<file path="config.mk">
export PLATFORM = asap7
export DESIGN_NAME = ysyx_22040386_core_seq
export DESIGN_NICKNAME = d
export VERILOG_FILES = /design/src/rtl/ysyx_22040386_core_seq_pkg.sv /design/src/rtl/ysyx_22040386_mem_timer.sv /design/src/rtl/ysyx_22040386_core_seq.sv
export SDC_FILE = /design/constraint.sdc
export NUM_CORES = 1
export LEC_CHECK = 0
export ABC_AREA = 1
export BUFFER_PORTS_ARGS = -buffer_cell BUFx3_ASAP7_75t_R
export CAP_MARGIN = 20
export CORE_ASPECT_RATIO = 1.2
export CORE_MARGIN = 1
export CORE_UTILIZATION = 40
export CORNER = TC
export DETAILED_ROUTE_END_ITERATION = 12
export GPL_TIMING_DRIVEN = 1
export PLACE_DENSITY = 0.68
export SLEW_MARGIN = 25
export SYNTH_ARGS = -nofsm -noshare
export SYNTH_HDL_FRONTEND = slang
export SYNTH_SLANG_ARGS = --single-unit
</file>
<file path="constraint.sdc">
# times in ps, capacitances in fF
create_clock -name clk -period 485 [get_ports clk]
set_input_delay 24.25 -clock clk [delete_from_list [all_inputs] [get_ports clk]]
set_output_delay 24.25 -clock clk [all_outputs]
set_load 1 [all_outputs]
</file>
<file path="src/rtl/ysyx_22040386_core_seq_pkg.sv">
// Shared definitions for the NPC multi-cycle control sequencer.
package ysyx_22040386_core_seq_pkg;

  typedef enum logic [3:0] {
    ST_FETCH_REQ  = 4'd0,
    ST_FETCH_WAIT = 4'd1,
    ST_DECODE     = 4'd2,
    ST_EXEC       = 4'd3,
    ST_MEM_REQ    = 4'd4,
    ST_MEM_WAIT   = 4'd5,
    ST_WB         = 4'd6,
    ST_HALT       = 4'd7,
    ST_ERROR      = 4'd8
  } state_t;

  localparam logic [31:0] EBREAK   = 32'h0010_0073;
  localparam logic [6:0]  OP_LOAD  = 7'b0000011;
  localparam logic [6:0]  OP_STORE = 7'b0100011;

  // True for opcodes that need a load/store phase
  function automatic logic is_ls_opcode(input logic [6:0] op);
    return (op == OP_LOAD) || (op == OP_STORE);
  endfunction

endpackage

</file>
<file path="src/rtl/ysyx_22040386_mem_timer.sv">
// Saturating wait counter; flags expiry on the cycle the limit is reached.
module ysyx_22040386_mem_timer #(
  parameter int unsigned LIMIT = 255
) (
  input  logic clk,
  input  logic rst,
  input  logic clear,
  input  logic enable,
  output logic expired
);

  localparam int unsigned W = 8;
  localparam logic [W-1:0] MAX  = W'(LIMIT);
  localparam logic [W-1:0] LAST = W'(LIMIT - 1);

  logic [W-1:0] count;
  logic [W-1:0] count_nxt;

  always_comb begin
    count_nxt = count;
    if (clear) begin
      count_nxt = '0;
    end else if (enable && (count != MAX)) begin
      count_nxt = count + 1'b1;
    end
  end

  // expired means one more idle cycle will hit the limit
  always_ff @(posedge clk) begin
    if (rst) begin
      count   <= '0;
      expired <= 1'b0;
    end else begin
      count   <= count_nxt;
      expired <= (count_nxt >= LAST);
    end
  end

endmodule

</file>
<file path="src/rtl/ysyx_22040386_core_seq.sv">
// Multi-cycle NPC sequencer: fetch, decode, execute, memory, write-back.
module ysyx_22040386_core_seq
  import ysyx_22040386_core_seq_pkg::*;
#(
  parameter int unsigned TIMEOUT  = 255,
  parameter logic [63:0] RESET_PC = 64'h8000_0000
) (
  input  logic        clk,
  input  logic        rst,
  output logic        if_req_valid,
  input  logic        if_req_ready,
  input  logic        if_rsp_valid,
  input  logic [31:0] if_rsp_data,
  output logic [31:0] inst,
  input  logic        dec_regwrite,
  input  logic        dec_memwrite,
  input  logic        dec_memread,
  input  logic        dec_branch,
  output logic        ls_req_valid,
  output logic        ls_req_we,
  input  logic        ls_req_ready,
  input  logic        ls_rsp_valid,
  output logic        rf_we,
  output logic        pc_we,
  output logic        pc_sel_branch,
  output logic [63:0] pc_init,
  output logic [63:0] instret,
  output logic        halted,
  output logic        err,
  output logic [3:0]  state_dbg
);

  state_t state;
  logic   mem_op;
  logic   timer_clear;
  logic   timer_en;
  logic   timer_expired;

  assign mem_op      = dec_memread || dec_memwrite;
  assign timer_clear = (state == ST_WB) || ((state == ST_EXEC) && mem_op);

  // Count only cycles where the awaited handshake event is missing
  always_comb begin
    timer_en = 1'b0;
    case (state)
      ST_FETCH_REQ:  timer_en = !if_req_ready;
      ST_FETCH_WAIT: timer_en = !if_rsp_valid;
      ST_MEM_REQ:    timer_en = !ls_req_ready;
      ST_MEM_WAIT:   timer_en = !ls_rsp_valid;
      default:       timer_en = 1'b0;
    endcase
  end

  ysyx_22040386_mem_timer #(
    .LIMIT (TIMEOUT)
  ) u_mem_timer (
    .clk     (clk),
    .rst     (rst),
    .clear   (timer_clear),
    .enable  (timer_en),
    .expired (timer_expired)
  );

  always_ff @(posedge clk) begin
    if (rst) begin
      state   <= ST_FETCH_REQ;
      inst    <= '0;
      instret <= '0;
      halted  <= 1'b0;
      err     <= 1'b0;
    end else begin
      case (state)
        ST_FETCH_REQ: begin
          if (if_req_ready) begin
            if (if_rsp_valid) begin
              inst  <= if_rsp_data;
              state <= ST_DECODE;
            end else begin
              state <= ST_FETCH_WAIT;
            end
          end else if (timer_expired) begin
            state <= ST_ERROR;
            err   <= 1'b1;
          end
        end
        ST_FETCH_WAIT: begin
          if (if_rsp_valid) begin
            inst  <= if_rsp_data;
            state <= ST_DECODE;
          end else if (timer_expired) begin
            state <= ST_ERROR;
            err   <= 1'b1;
          end
        end
        ST_DECODE: begin
          if (inst == EBREAK) begin
            state  <= ST_HALT;
            halted <= 1'b1;
          end else begin
            state <= ST_EXEC;
          end
        end
        ST_EXEC: begin
          state <= mem_op ? ST_MEM_REQ : ST_WB;
        end
        ST_MEM_REQ: begin
          if (ls_req_ready) begin
            state <= ls_rsp_valid ? ST_WB : ST_MEM_WAIT;
          end else if (timer_expired) begin
            state <= ST_ERROR;
            err   <= 1'b1;
          end
        end
        ST_MEM_WAIT: begin
          if (ls_rsp_valid) begin
            state <= ST_WB;
          end else if (timer_expired) begin
            state <= ST_ERROR;
            err   <= 1'b1;
          end
        end
        ST_WB: begin
          instret <= instret + 64'd1;
          state   <= ST_FETCH_REQ;
        end
        ST_HALT, ST_ERROR: begin
          state <= state;
        end
        default: begin
          state <= ST_ERROR;
          err   <= 1'b1;
        end
      endcase
    end
  end

  // Strobes decode from the state register and are forced low during reset
  assign if_req_valid  = !rst && (state == ST_FETCH_REQ);
  assign ls_req_valid  = !rst && (state == ST_MEM_REQ);
  assign ls_req_we     = ls_req_valid && dec_memwrite;
  assign pc_we         = !rst && (state == ST_WB);
  assign rf_we         = pc_we && (dec_regwrite || dec_memread);
  assign pc_sel_branch = pc_we && dec_branch;
  assign pc_init       = RESET_PC;
  assign state_dbg     = state;

endmodule

</file>
# == After elaboration in Yosys (flattened, before gate mapping) ==
# Index checks and enable logic that the tools add are counted.
# Widths: inputs -> output; s select.
# totals
reg_bits,111
out_inout_bits,172
wordCells,71
# op_classes
addsub,2
magnitude_cmp,1
n_eq_ne,15
n_mux,22
n_bitwise,1
n_reduce_logical,23
# ops
cell,count
$add 64x1->64 const B,1
$mux 32,2
$pmux 32 s2,1
$eq 32x21->1 const B,1
$pmux 4 s8,1
$mux 4,5
$eq 4x3->1 const B,4
$mux 8,2
$ne 2x2->1 const B,5
$add 8x1->8 const B,1
$eq 4x2->1 const B,2
$ge 8x8->1 const B,1
$logic_and 1x1->1,8
$ne 8x8->1 const B,1
$mux 2,3
$logic_not 1->1,5
$mux 1,5
$pmux 1 s5,1
$reduce_and 5->1,1
$reduce_or 5->1,1
$eq 4x1->1 const B,1
$eq 4x4->1 const B,1
$logic_not 4->1,1
$pmux 1 s4,1
6 further kinds,9

# == Longest topological paths before layout ==
# Gate-level depths: netlist of run 1.
# logic_depth
word_depth,6
ltp_mapped,11
mapped_depth_nobuf,11

# == Modules after synthesis ==
# From an unflattened synthesis of run 1, not the netlist that was laid out.
# unflattened
hier_cells,966
area_unflattened_um2,108.971
# modules_own_cells
module,n_inst,cells_each,area_each_um2
ysyx_22040386_core_seq,1,910,101.229
ysyx_22040386_mem_timer,1,56,7.742

# == Worst setup path after synthesis of run 1 ==
# Ideal clock, no wire load.
# synth_path
path_type,reg-to-reg
from,register state[3] (netlist: state_dbg[3])
to,register instret[63]
setup_ps,20.3
t_arrival_ps,301.4
required_ps,464.7
slack_ps,163.3
stages_incl_launch_ff,12
n_path_buf,0
synth_period_minus_slack_ps,321.7
path_cell_list,DFFHQNx1 INVx3 NOR2x2 NAND2x2 NOR2x2 AND3x1 NAND2x2 NOR2x1 INVx2 NOR2x1 AND2x2 NOR2x2
# synth_via
elab_chain_cells,1
# synth_lines
item,line_no,source
from (decl),ysyx_22040386_core_seq.sv:33,state_t state;
from (signal assigned),ysyx_22040386_core_seq.sv:104,state <= mem_op ? ST_MEM_REQ : ST_WB;
from (signal assigned),ysyx_22040386_core_seq.sv:108,state <= ls_rsp_valid ? ST_WB : ST_MEM_WAIT;
from (signal assigned),ysyx_22040386_core_seq.sv:127,state <= state;
$eq 4x3->1,ysyx_22040386_core_seq.sv:72,case (state)
to (signal assigned),ysyx_22040386_core_seq.sv:123,instret <= instret + 64'd1;
to (decl),ysyx_22040386_core_seq.sv:27,"output logic [63:0] instret,"
# Every way passes these cells.
# A chain may end at the register's enable or synchronous reset.

# == Worst setup path in the final report of run 1 ==
# layout_path
from,register state[1] (netlist: state_dbg[1])
to,register inst[25]
# layout_via
elab_chain_cells,3
elab_cells_between_ends,6
# layout_lines
item,line_no,source
$eq 4x1->1 or $logic_not 4->1 (tied branches),ysyx_22040386_core_seq.sv:72,
$reduce_bool 2->1 (no source line) or $ne 2x2->1 (tied branches),-,
$reduce_and 2->1 (no source line),-,
to (signal assigned),ysyx_22040386_core_seq.sv:76,inst <= if_rsp_data;
to (signal assigned),ysyx_22040386_core_seq.sv:88,inst <= if_rsp_data;
to (decl),ysyx_22040386_core_seq.sv:14,"output logic [31:0] inst,"
# Parallel ways exist; a longest one is shown, timed or not.

==> results.txt, run 1 <==
* Unique masters post-synth: 34
- Leaving out fill and tap cells, the most frequent cells in the layout are BUFx3_ASAP7_75t_R (151), INVx1_ASAP7_75t_R (143), NOR2x1_ASAP7_75t_R (112).
- The worst hold path begins at rst.
- After layout, the minimum clock period comes to ~380 ps.
- The worst setup path is launched from a register.
- Summed over all layers, the routed wires come to roughly 2300 µm.
* List of cells traversed by the critical path: NAND2x1, NOR2x1, AND2x2, AO21x1, INVx1, BUFx6f, OA21x2, BUFx2
* Overflow left after global routing: 0
* Total leakage power: ~120 nW
- From bottom edge to top edge, the die measures 19.47 µm.
- Result of the run: finished, final reports clean
- Of the cells placed in the final design, the portion with a size suffix greater than 1 is a little under two fifths.
- Largest delay contributor family on the critical path: buffers and inverters
- The largest single stage delay on the critical path is a little under 90 ps.
- For this configuration, the core starts out at a cell density of 40.54%.
- Among all stages on the critical path, the largest delay is contributed by DFFHQNx1_ASAP7_75t_R.
* Last element of the critical path: inst[25]
- The worst hold path belongs to the class in -> reg.
- Maximum frequency from static timing analysis: 2659 MHz
- The critical path starts at state_dbg[1].
* IR drop worst, VDD: 0.001812 V
* Worst-case clock buffer depth: 2
* Root buffer cell: BUFx4_ASAP7_75t_R
- GR Util M2: 17.04%
- For this run, the number of Yosys warnings is 1.
- At the end of the flow, the number of nets in the layout was approximately 1200.
* Aggregate negative setup slack: 0 ps
- Global routing consumed, over all layers together, 8.555% of the routing resources.
- Number of max-slew violations in the final report: 0
* Width of the die: 16.56 µm
- Max-cap violations in this run came to 0.
* Clock Skew: about 8.5 ps
- GRT Max-Usage Layer: M3
* Cells on worst reg2reg path: 8
- Post-CTS repair timing setup buffer count: 0
- Share of flip-flops with an asynchronous set or reset: 0%
- Tightest Pin Transition: between 100 and 150 ps
* Count of filler cells inserted in the layout: 1343
* Vias in the first global route: 7701
- STA classifies the critical path endpoint as a register.
- The count of nets left with antenna violations once routing finished came out at 0.
- Cell count of the worst hold path: 3
* Number of I/O pins: about 210
* Avg Cell Area, Syn: between 0.1 and 0.15 µm²
- Power density over cell area: 5032 mW/mm²
* Share of synthesized area occupied by flip-flops and latches: 31.81%
* Post-DP HPWL: 1769 µm
- The first detailed-routing pass took 6 iterations.
* Reg-to-reg critical path endpoint: inst[25]
- Post-DR wirelength/cell: ~1.8 µm
* Mapped Area: 101.8 µm²
* Source of the worst register-to-register timing path: state_dbg[1]
- Final Hold Fails: 0
* Pin count of the biggest net entering global routing: 51
- Placeable core area: 251.0 µm²
- Data on the critical path arrives at its endpoint at 437 ps.
* Fraction of synthesized cell area taken by the top area cell type: 31.81%
- After technology mapping, the gate count stands at 895.
* Max Fanout on Critical Path: 18
- The multi-input combinational cells in the finished layout cover a total of 56.18 µm².
- Inserted Clock Buffers: 9
* Register-to-Register Setup Slack: 109 ps
- The critical path is of the reg -> reg type.
- Number of stages on the worst setup path: 8
- Via Count: roughly 7900
- Total inserted antenna cells: 0
* First-pass GRT wire length: 3630 µm
- Required time reported for the critical path endpoint: 546 ps
- The number of buffers and inverters on the critical path is 3.
- Summed over all instances, the cell type with the most area after synthesis is DFFHQNx1_ASAP7_75t_R.
- Worst hold margin: 11.73 ps
- Number of design rule violations left after detail routing: 0
- The synthesized design contains approximately 110 register bits.
- Global routing used 18.35% of the available M3 tracks.
- Sequential cell area: 32.37 µm²
- TritonCTS built the clock tree.
- After detailed routing, the number of vias per cell comes to 6.187.
- Port buffering added between 100 and 150 buffers.
- In this run the core area contains 64 standard-cell rows.
- At the end of routability-driven placement, the weighted congestion stood at 0.5696.
* Max-slew headroom at the worst pin: 61.74%
- For the worst-skew pair, the clock arrives at the later sink with an insertion delay of about 75 ps.
- The worst path uses 77.54% of the clock period.
- CTS saw 111 sinks.
- Setup violations remaining at the end of the flow were counted as 0.
- By area the synthesized netlist is led by DFFHQNx1_ASAP7_75t_R (32%), NOR2x1_ASAP7_75t_R (9.6%), OA21x2_ASAP7_75t_R (8.8%).
- The most used flip-flop cell after synthesis is DFFHQNx1_ASAP7_75t_R.
* Area of the die: 322.4 µm²
- H-tree level count: 3
- After clock tree synthesis, the clock-pin slew on the worst setup and hold paths is roughly 41 ps.
* Unrepaired setup endpoints after global routing: false
- Relative to the synthesized area, the layout overhead comes to 23.71%.
* Number of resized instances in the post-cts repair step: 0
* Most common library cell in the layout ignoring fill and taps: BUFx3_ASAP7_75t_R
- GR Util M4: 4.014%
- DRC marker count from the first detailed-route iteration: 115
[sequential cells by signal (all words and copies together), names as in the netlist]
signal               count
instret                 64
inst                    32
u_mem_timer.expired      1
err                      1
state_dbg                4
halted                   1
u_mem_timer.count        8
[layout make-up]
cell class / count / area share (%)
Tap cell: 128 / 2.965
Inverter: 149 / 5.293
Multi-Input combinational cell: 545 / 44.63
Clock buffer: 9 / 0.7297
Timing Repair Buffer: 256 / 16.74
Tie cell: 64 / 2.224
Sequential cell: 111 / 25.71
Clock inverter: 7 / 1.714
[cell usage after synthesis (6+ instances only)]
cell type,number
AO21x1_ASAP7_75t_R,17
BUFx2_ASAP7_75t_R,85
NOR2x2_ASAP7_75t_R,6
NAND2x1_ASAP7_75t_R,63
DFFHQNx1_ASAP7_75t_R,111
NOR2x1_ASAP7_75t_R,112
OAI21x1_ASAP7_75t_R,36
OA21x2_ASAP7_75t_R,88
NAND3x1_ASAP7_75t_R,30
NOR3x1_ASAP7_75t_R,12
AND3x1_ASAP7_75t_R,49
AND4x1_ASAP7_75t_R,18
OR3x1_ASAP7_75t_R,7
AND2x2_ASAP7_75t_R,45
AOI21x1_ASAP7_75t_R,37
INVx1_ASAP7_75t_R,144
[worst reg2reg max path, stage by stage, from the launching register on]
cell and delay (ps):
DFFHQNx1_ASAP7_75t_R 87, NAND2x1_ASAP7_75t_R 46, NOR2x1_ASAP7_75t_R 30, AND2x2_ASAP7_75t_R 29, AO21x1_ASAP7_75t_R 25, INVx1_ASAP7_75t_R 57, BUFx6f_ASAP7_75t_R 47, OA21x2_ASAP7_75t_R 27
BUFx2_ASAP7_75t_R 17
[what timing repair did]
action,in CTS,in global routing
endpoints found under the hold margin,34,1
endpoints found under the setup margin,0,0
hold buffers,101,2
[metrics by stage]
step / worst slack (ps) / cell area, µm² / utilization, % / power, mW / cells
2_1_floorplan: 163.3 / 104.5 / - / 0.4233 / 957
3_3_place_gp: 134.5 / 115.3 / 45.93 / 0.4532 / 1150
3_5_place_dp: 134.1 / 115.3 / 45.93 / 0.4534 / 1150
4_1_cts: 113.9 / 125.7 / 50.09 / 0.6348 / 1267
5_1_grt: 92.23 / 125.9 / 50.15 / 0.6527 / 1269
6_report: 108.9 / 125.9 / 50.15 / 0.6335 / 1269
[report_power, final]
group	switching, mW	leakage, nW	total (mW)	internal (mW)
registers	0.0111	24.5	0.304	0.293
clock network	0.119	2.69	0.169	0.0502
logic	0.0752	88.0	0.160	0.0850
total	0.205	115	0.634	0.428
[worst min-delay path by stage]
stage               slack (ps)            to
finish                      12  state_dbg[0]
global route                 9  state_dbg[0]
CTS                        0.3           err
detailed placement          50       inst[8]
global placement            50      inst[13]
floorplan                   35       inst[0]
[per-layer routing]
metal / vias to the layer above / wire (µm)
M1: 3209 / -
M2: 4100 / 805
M3: 428 / 1141
M4: 114 / 249
M5: 0 / 72
M6: 0 / 0
M7: - / 0
[logic make-up after synthesis]
family,Yosys count,synth area share (%)
buf+inv,237,12.90
flops,111,31.81
other cells,2,0.08597
simple gates,354,34.68
compound gates,186,19.74
xor+xnor,5,0.7881
No activity file was read; power rests on OpenSTA's default activity.
==> inputs of run 2 (changes only) <==
--- a/config.mk
+++ b/config.mk
@@ -5,7 +5,7 @@
 export SDC_FILE = /design/constraint.sdc
 export NUM_CORES = 1
 export LEC_CHECK = 0
-export ABC_AREA = 1
+export ABC_AREA = 0
 export BUFFER_PORTS_ARGS = -buffer_cell BUFx3_ASAP7_75t_R
 export CAP_MARGIN = 20
 export CORE_ASPECT_RATIO = 1.2
@@ -14,7 +14,7 @@
 export CORNER = TC
 export DETAILED_ROUTE_END_ITERATION = 12
 export GPL_TIMING_DRIVEN = 1
-export PLACE_DENSITY = 0.68
+export PLACE_DENSITY = 0.72
 export SLEW_MARGIN = 25
 export SYNTH_ARGS = -nofsm -noshare
 export SYNTH_HDL_FRONTEND = slang
==> constraint.sdc (replaced) <==
# times in ps, capacitances in fF
create_clock -name clk -period 340 [get_ports clk]
set_input_delay 17 -clock clk [delete_from_list [all_inputs] [get_ports clk]]
set_output_delay 17 -clock clk [all_outputs]
set_load 1 [all_outputs]
==> run 2 against run 1 <==
Effect of this change: combinational power decreased by 7%; cell area down 9.6%; first-iteration DRC count rose by 49%; via count shrank 7.0%; clock power up 26%; count of clock-buffer cells in the layout is 3 higher; critical endpoint is now instret[59]; largest power group unchanged; highest routed layer unchanged.
==> results.txt, run 2 <==
- STA classifies the critical path startpoint as a register.
* Share of final-layout standard cells stronger than drive strength 1: 47.15% (+9.2 points)
- The most critical setup path has its startpoint at instret[15].
- Compared with the post-synthesis result, the final layout area differs by 28.88%.
- The proportion of register bits with asynchronous set or reset after synthesis is 0% (unchanged).
- The number of antenna diodes is 0 (unchanged).
- The last weighted congestion value of the routability-driven placer came to 0.5943 (+4.3%).
- Initial standard-cell utilization of the core: 41.08% (+0.54 points)
* Category of the most critical setup path: reg -> reg
- Pin count of the biggest net entering global routing: 42 (-18%)
* Width of the die: 15.57 µm (-6.0%)
* Result of the run: finished, final reports clean
* Final worst-path cycle share: 98.94% (+21 points)
* Power density over cell area: 6810 mW/mm² (+35%)
* Number of I/O pins: 214 (unchanged)
* Worst hold path startpoint: if_rsp_data[30]
- The worst vdd rail ir drop is 0.002011 V (+11%).
- The via count was 7302 (-7.0%).
* Max-slew headroom at the worst pin: 63.00% (+1.3 points)
- Max Fanout on Critical Path: 5 (-13)
* Post-DP HPWL: 1609 µm (-9.0%)
- STA classifies the critical path endpoint as a register.
- The startpoint identified for the worst register-to-register timing path is instret[15].
- Worst-case clock buffer depth: 2 (unchanged)
* Cell Rows: 59 (-7.8%)
* Unique masters post-synth: 34 (unchanged)
* Inserted Clock Buffers: 9 (unchanged)
- Yosys synthesis warning count: 1 (unchanged)
* Total of max-cap violations: 0 (unchanged)
- The post-route total power was 0.7754 mW (+22%).
* Number of design rule violations left after detail routing: 0 (unchanged)
* Number of register bits inferred by synthesis: 111 (unchanged)
* Share of synthesized area occupied by flip-flops and latches: 36.64% (+4.8 points)
* Vias in the first global route: 6871 (-11%)
- The library cells used most frequently in the layout, excluding fill and tap cells, are BUFx3_ASAP7_75t_R (224), DFFHQNx1_ASAP7_75t_R (111), INVx1_ASAP7_75t_R (108).
- The maximum clock skew at final layout is 7.360 ps (-1.133 ps).
- Root buffer cell: BUFx4_ASAP7_75t_R
- Required time reported for the critical path endpoint: 397 ps (-150 ps)
- Final setup viols: 0 (unchanged)
- Final Hold Fails: 0 (unchanged)
- Clock sink count: 111 (unchanged)
* Clock tree from TritonCTS: built
- Most common library cell in the layout ignoring fill and taps: BUFx3_ASAP7_75t_R
- The highest clock rate was 2973 MHz (+12%).
- The number of DRC markers after the initial detailed-route iteration came to 171 (+49%).
* Ys flop type: DFFHQNx1_ASAP7_75t_R
- The data arrival at the endpoint of the critical path is 393 ps (-44 ps).
- The net count of the finished layout was 1053 (-11%).
- Avg Cell Area, Syn: 0.1186 µm² (+4.3%)
- The worst slack after detailed placement is -13.58 ps (-147.6 ps).
* Drt via density: 6.439 (+4.1%)
- The synthesized instance count was 745 (-17%).
- H-tree level count: 3 (unchanged)
- The detailed-route wire length per cell is 1.854 µm (+3.7%).
* Register with the most flip-flops: instret
* First-pass GRT wire length: 3272 µm (-9.9%)
* Number of max-slew violations in the final report: 0 (unchanged)
* Vertical die dimension: 18.28 µm (-6.1%)
- Area of the die: 284.5 µm² (-12%)
- The final global-route overflow total came to 0 (unchanged).
* Tightest Pin Transition: 118.4 ps (-4.027 ps)
* Total leakage power: 122.1 nW (+6.0%)
* Top Registers: instret (64), inst (32), u_mem_timer.count (8)
- Biggest area contributors in the synthesized netlist: DFFHQNx1_ASAP7_75t_R (37%), BUFx2_ASAP7_75t_R (7.8%), OR3x1_ASAP7_75t_R (5.6%)
- The worst-skew pair later-pin latency was 70 ps (-4 ps).
- The number of flip-flops under the largest register name is 64 (unchanged).
* Detailed-routing iteration count for the pre-antenna-repair pass: 4 (-2)
* Post-detailed-routing wire length: 2102 µm (-7.4%)
* Placeable core area: 215.1 µm² (-14%)
- Global Route Usage Sum: 8.694% (+0.14 points)
- The min-delay analysis places its worst path in the category in -> reg.
* Crit path time final: 336.4 ps (-39.69 ps)
- Setup repair after global routing could not meet its margin everywhere.
- The cell area after technology mapping was 88.34 µm² (-13%).
- By instance count, the leading cell after synthesis is DFFHQNx1_ASAP7_75t_R.
- The final worst slack came to 3.612 ps (-105.3 ps).
- Fraction of synthesized cell area taken by the top area cell type: 36.64% (+4.8 points)
* Port Buf Inserts: 149 (unchanged)
- By count the netlist is led by DFFHQNx1_ASAP7_75t_R (111), INVx1_ASAP7_75t_R (109), BUFx2_ASAP7_75t_R (95).
- Summed over all instances, the cell type with the most area after synthesis is DFFHQNx1_ASAP7_75t_R.
- Clock transition at the registers of the reported paths: 36 ps (-5 ps)
- Antenna-violating nets left: 0 (unchanged)
[run 2: cell type report]
| cell class | count | area (µm²) |
|---|---|---|
| timing repair buffer | 294 | 24.77 |
| tie | 64 | 2.799 |
| inverter | 111 | 4.928 |
| fill | 1121 | 101.2 |
| clock inverter | 4 | 0.8311 |
| tap | 118 | 3.441 |
| multi-input combinational | 420 | 43.40 |
| sequential | 111 | 32.37 |
| clock buffer | 12 | 1.312 |
[run 2: cell families (layout without fill, tap and decap cells)]
logic type,count (synthesis),in the layout,synth area share (%)
compound gates,119,119,14.26
simple gates,265,265,28.22
flops,111,111,36.64
other cells,2,64,0.09903
xor+xnor,36,36,6.618
buf+inv,212,421,14.16
[run 2: final timing paths]
kind            endpoint  slack [ps]  cells after the start
max          instret[59]           4                      7
min             inst[30]           5                      4
max reg2reg  instret[59]           4                      7
min reg2reg          err          53                      1
[run 2: layer usage]
metal	vias up	GRT usage [%]	wire length [µm]
M7	-	0	0
M1	2915	-	-
M4	117	3.845	236
M2	3768	18.00	739
M5	0	2.675	83
M3	502	17.88	1043
M6	0	0	0
[run 2: report_power, final]
group	switching (mW)	internal, mW	leakage [nW]	total (mW)
combinational	0.0701	0.0793	95.5	0.149
sequential	0.00807	0.405	24.5	0.413
clock	0.137	0.0765	2.10	0.213
total	0.215	0.560	122	0.775
[run 2: critical path, cell delays in order (launching register included)]
cell and delay [ps]:
DFFHQNx1_ASAP7_75t_R 60, OR5x1_ASAP7_75t_R 61, OR4x1_ASAP7_75t_R 41, OR4x1_ASAP7_75t_R 56, BUFx3_ASAP7_75t_R 29, OR3x1_ASAP7_75t_R 28, XNOR2x2_ASAP7_75t_R 29, AND2x2_ASAP7_75t_R 19
[run 2: metrics by stage]
stage	hold WS [ps]	utilization (%)	TNS, ps	area, µm²	cells
2_1_floorplan	36.40	-	-75.32	91.05	807
3_3_place_gp	46.96	49.31	-57.74	106.0	1042
3_5_place_dp	46.94	49.31	-150.9	106.0	1042
4_1_cts	4.153	52.73	0	113.4	1129
5_1_grt	1.845	52.94	-11.02	113.9	1134
6_report	5.350	52.94	0	113.9	1134
[run 2: timing repair]
item	4_1_cts	5_1_grt
hold endpoints to repair	39	0
setup endpoints to repair	20	12
pin swaps	1	6
gates resized for setup	1	1
setup buffers	2	5
hold buffers	69	0
==> inputs of run 3 (changes only) <==
--- a/config.mk
+++ b/config.mk
@@ -8,7 +8,6 @@
 export ABC_AREA = 0
 export BUFFER_PORTS_ARGS = -buffer_cell BUFx3_ASAP7_75t_R
 export CAP_MARGIN = 20
-export CORE_ASPECT_RATIO = 1.2
 export CORE_MARGIN = 1
 export CORE_UTILIZATION = 40
 export CORNER = TC
==> run 3 against run 2 <==
Effect of this change: sequential share of layout area is 0.30 points higher; register-to-register slack lost 3 ps; fmax fell by 0.81%; global-route usage is 0.22 points higher; total power is 5.6% higher; cell area fell by 1.0%; count of clock-buffer cells in the layout increased by 3; cell count fell by 2.1%; first-iteration DRC count is 8.8% lower; utilization fell by 0.72 points; largest cell class unchanged.
==> results.txt, run 3 (synthesized netlist as in run 2, its figures left out) <==
- The run finished with clean final reports.
- Placed Area: 105.1 µm² (-0.85%)
- Register with the most flip-flops: instret
- Clock tree from TritonCTS: built
- The maximum number of pins on one net before global-route repair was 40 (-4.8%).
- The count of unresolved DRC violations after routing was 0 (unchanged).
- Final weighted congestion in routability-driven placement: 0.6020 (+1.3%)
- Port Buf Inserts: 149 (unchanged)
* Global Route Usage Sum: 8.911% (+0.22 points)
* Hold Crit Endpoint: state_dbg[1]
- Library cell appearing most often on the critical path: OR4x1_ASAP7_75t_R
- Most frequent cells in the layout: BUFx3_ASAP7_75t_R (207), DFFHQNx1_ASAP7_75t_R (111), INVx1_ASAP7_75t_R (108)
- The number of antenna diodes came to 0 (unchanged).
* Area growth syn-to-layout: 27.53%
- Max Fanout on Critical Path: 9 (+4)
* Crit path setup slack, layout: 0.8744 ps (-2.738 ps)
- The wire length of the first global-routing pass came to 3318 µm (+1.4%).
- The number of flip-flops under the largest register name is 64 (unchanged).
- Detail Route M4 WL: 285 µm (+21%)
- The data required time at the worst endpoint is 397 ps (about the same).
* Critical path startpoint category: register
* H-tree level count: 3 (unchanged)
* Tightest Pin Transition: 126.6 ps (+8.168 ps)
* Post-DP HPWL: 1599 µm (-0.63%)
* CP Buf/Inv Count: 1 (unchanged)
- Vertical die dimension: 16.86 µm (-7.8%)
- Worst hold path startpoint: if_rsp_valid
- The via count was 7351 (+0.67%).
- Power Total: 0.8188 mW (+5.6%)
* Reg-to-reg critical path endpoint: instret[44]
- Setup repair after global routing could not meet its margin everywhere.
* Critical path capture point type: register
- Inserted Clock Buffers: 9 (unchanged)
* Area of the die: 284.3 µm² (about the same)
- Antenna-violating nets left: 0 (unchanged)
- The worst slew margin relative to its limit came to 60.45% (-2.6 points).
- IR drop worst, VDD: 0.002648 V (+32%)
- DRC marker count from the first detailed-route iteration: 156 (-8.8%)
- Cells on worst reg2reg path: 7 (unchanged)
- The final non-filler cell area was 112.7 µm² (-1.0%).
* Register-to-Register Setup Slack: 0.9 ps (-3 ps)
- Maximum frequency from static timing analysis: 2949 MHz (-0.81%)
- The maximum clock skew at final layout was 6.101 ps (-1.259 ps).
- The largest individual stage delay along the critical path comes from the cell OR5x2_ASAP7_75t_R.
* Category of the most critical setup path: reg -> reg
- Number of max-slew violations in the final report: 0 (unchanged)
- Worst-case clock buffer depth: 2 (unchanged)
- Cell Rows: 54 (-8.5%)
- The worst register-to-register path begins at instret[6].
* Placement Setup Slack: -13.78 ps (-0.2069 ps)
- Worst setup path startpoint: instret[6]
- Traced cell by cell, the critical path runs through OR4x1, OR5x2, OR4x1, BUFx3, OR4x1, XNOR2x2, AND2x2.
- Largest delay contributor family on the critical path: simple AND/OR/NAND/NOR gates
* Overflow left after global routing: 0 (unchanged)
- The final critical-path share of the clock period is 99.74% (+0.81 points).
- The effective utilization at floorplan is 40.95% (-0.13 points).
* Total of max-cap violations: 0 (unchanged)
- The min-delay analysis places its worst path in the category in -> reg.
- In the final layout, the registers with the most flip-flops are instret (64), inst (32), u_mem_timer.count (8).
- Crit path time final: 339.1 ps (+2.738 ps)
- The via count of the first global-routing pass is 6961 (+1.3%).
- Share of final-layout standard cells stronger than drive strength 1: 46.21% (-0.94 points)
- Clock sink count: 111 (unchanged)
- The static leakage was 120.7 nW (-1.2%).
- The placeable core region is 215.7 µm² (+0.31%).
- The average vias per placed instance came to 6.623 (+2.8%).
* Clock transition at the registers of the reported paths: 31 ps (-5 ps)
- Arrival time of data at the critical path endpoint: 396 ps (+3 ps)
- The final count of negative-setup-slack endpoints was 0 (unchanged).
- Number of I/O pins: 214 (unchanged)
* M2 routed wirelength after detailed routing: 727 µm (-1.6%)
* Post-detailed-routing wire length: 2125 µm (+1.1%)
* Cell count of the worst hold path: 5 (+1)
- In this run the clock root is driven by a BUFx4_ASAP7_75t_R.
- Power density over cell area: 7268 mW/mm² (+6.7%)
- Detailed-routing iteration count for the pre-antenna-repair pass: 4 (unchanged)
- The highest layer touched by signal routing is M5.
* Post-layout nets: 1039 (-1.3%)
- Post-DR wirelength/cell: 1.914 µm (+3.3%)
* Most common library cell in the layout ignoring fill and taps: BUFx3_ASAP7_75t_R
- Final Hold Fails: 0 (unchanged)
- The worst-skew pair later-pin latency came to 69 ps (about the same).
- Highest cell delay on the worst timing path: 60 ps (about the same)
* Width of the die: 16.86 µm (+8.3%)
- The total M3 wirelength after detailed routing is 1019 µm (-2.3%).
==> run 3: cell types whose count changed in the layout (fill, tap and decap cells not counted) <==
| cell | before | now |
|---|---|---|
| BUFx3_ASAP7_75t_R | 224 | 207 |
| BUFx6f_ASAP7_75t_R | 1 | 4 |
| BUFx10_ASAP7_75t_R | 1 | 3 |
| CKINVDCx5p33_ASAP7_75t_R | 2 | 0 |
| OR4x1_ASAP7_75t_R | 39 | 41 |
| OR4x2_ASAP7_75t_R | 9 | 7 |
| BUFx2_ASAP7_75t_R | 70 | 69 |
| BUFx24_ASAP7_75t_R | 0 | 1 |
| BUFx4f_ASAP7_75t_R | 1 | 2 |
| INVx3_ASAP7_75t_R | 1 | 0 |
==> run 3: layout make-up <==
class,count,area [µm²]
multi-input combinational,420,43.38
clock inverter,1,0.1166
tap,108,3.149
clock buffer,15,2.202
sequential,111,32.37
inverter,111,4.928
tie,64,2.799
fill,1117,103.1
timing repair buffer,280,23.72
==> run 3: stage by stage <==
step / utilization (%) / std cells / TNS, ps / hold slack (ps)
4_1_cts: 52.12 / 1107 / 0 / 0.1511
6_report: 52.22 / 1110 / 0 / 8.502
3_3_place_gp: 48.74 / 1023 / -103.1 / 47.87
5_1_grt: 52.22 / 1110 / -29.97 / 2.400
3_5_place_dp: 48.74 / 1023 / -144.7 / 48.42
2_1_floorplan: - / 807 / -75.32 / 36.40
==> run 3: repair_timing <==
item,in CTS,in global routing
endpoints found under the hold margin,39,2
pin swaps,1,2
resized for setup,0,0
setup buffers,1,1
endpoints found under the setup margin,14,11
hold buffers,67,2
==> run 3: worst min-delay path, delay by kind of cell <==
| kind | cells | cell delay, ps |
|---|---|---|
| simple gates | 2 | 24 |
| compound gates | 2 | 38 |
| buf+inv | 1 | 14 |
==> run 3: per-layer routing <==
| layer | global-route usage (%) | vias to the layer above |
|---|---|---|
| M1 | - | 2886 |
| M2 | 18.01 | 3797 |
| M3 | 17.80 | 548 |
| M4 | 4.973 | 120 |
| M5 | 2.740 | 0 |
| M6 | 0 | 0 |
| M7 | 0 | - |
==> run 3: worst max-delay path by stage <==
| stage | end | slack, ps | cells after the start |
|---|---|---|---|
| after floorplan | instret[53] | -12 | 7 |
| after global placement | instret[44] | -11 | 7 |
| after detailed placement | instret[44] | -14 | 7 |
| after CTS | instret[44] | 3 | 7 |
| after global routing | instret[44] | -5 | 7 |
| final | instret[44] | 0.9 | 7 |
==> run 3: report_power, final <==
group	internal, mW	leakage [nW]	total [mW]	switching [mW]
clock network	0.127	3.14	0.256	0.129
registers	0.405	24.5	0.414	0.00888
logic	0.0790	93.0	0.149	0.0702
total	0.611	121	0.819	0.208
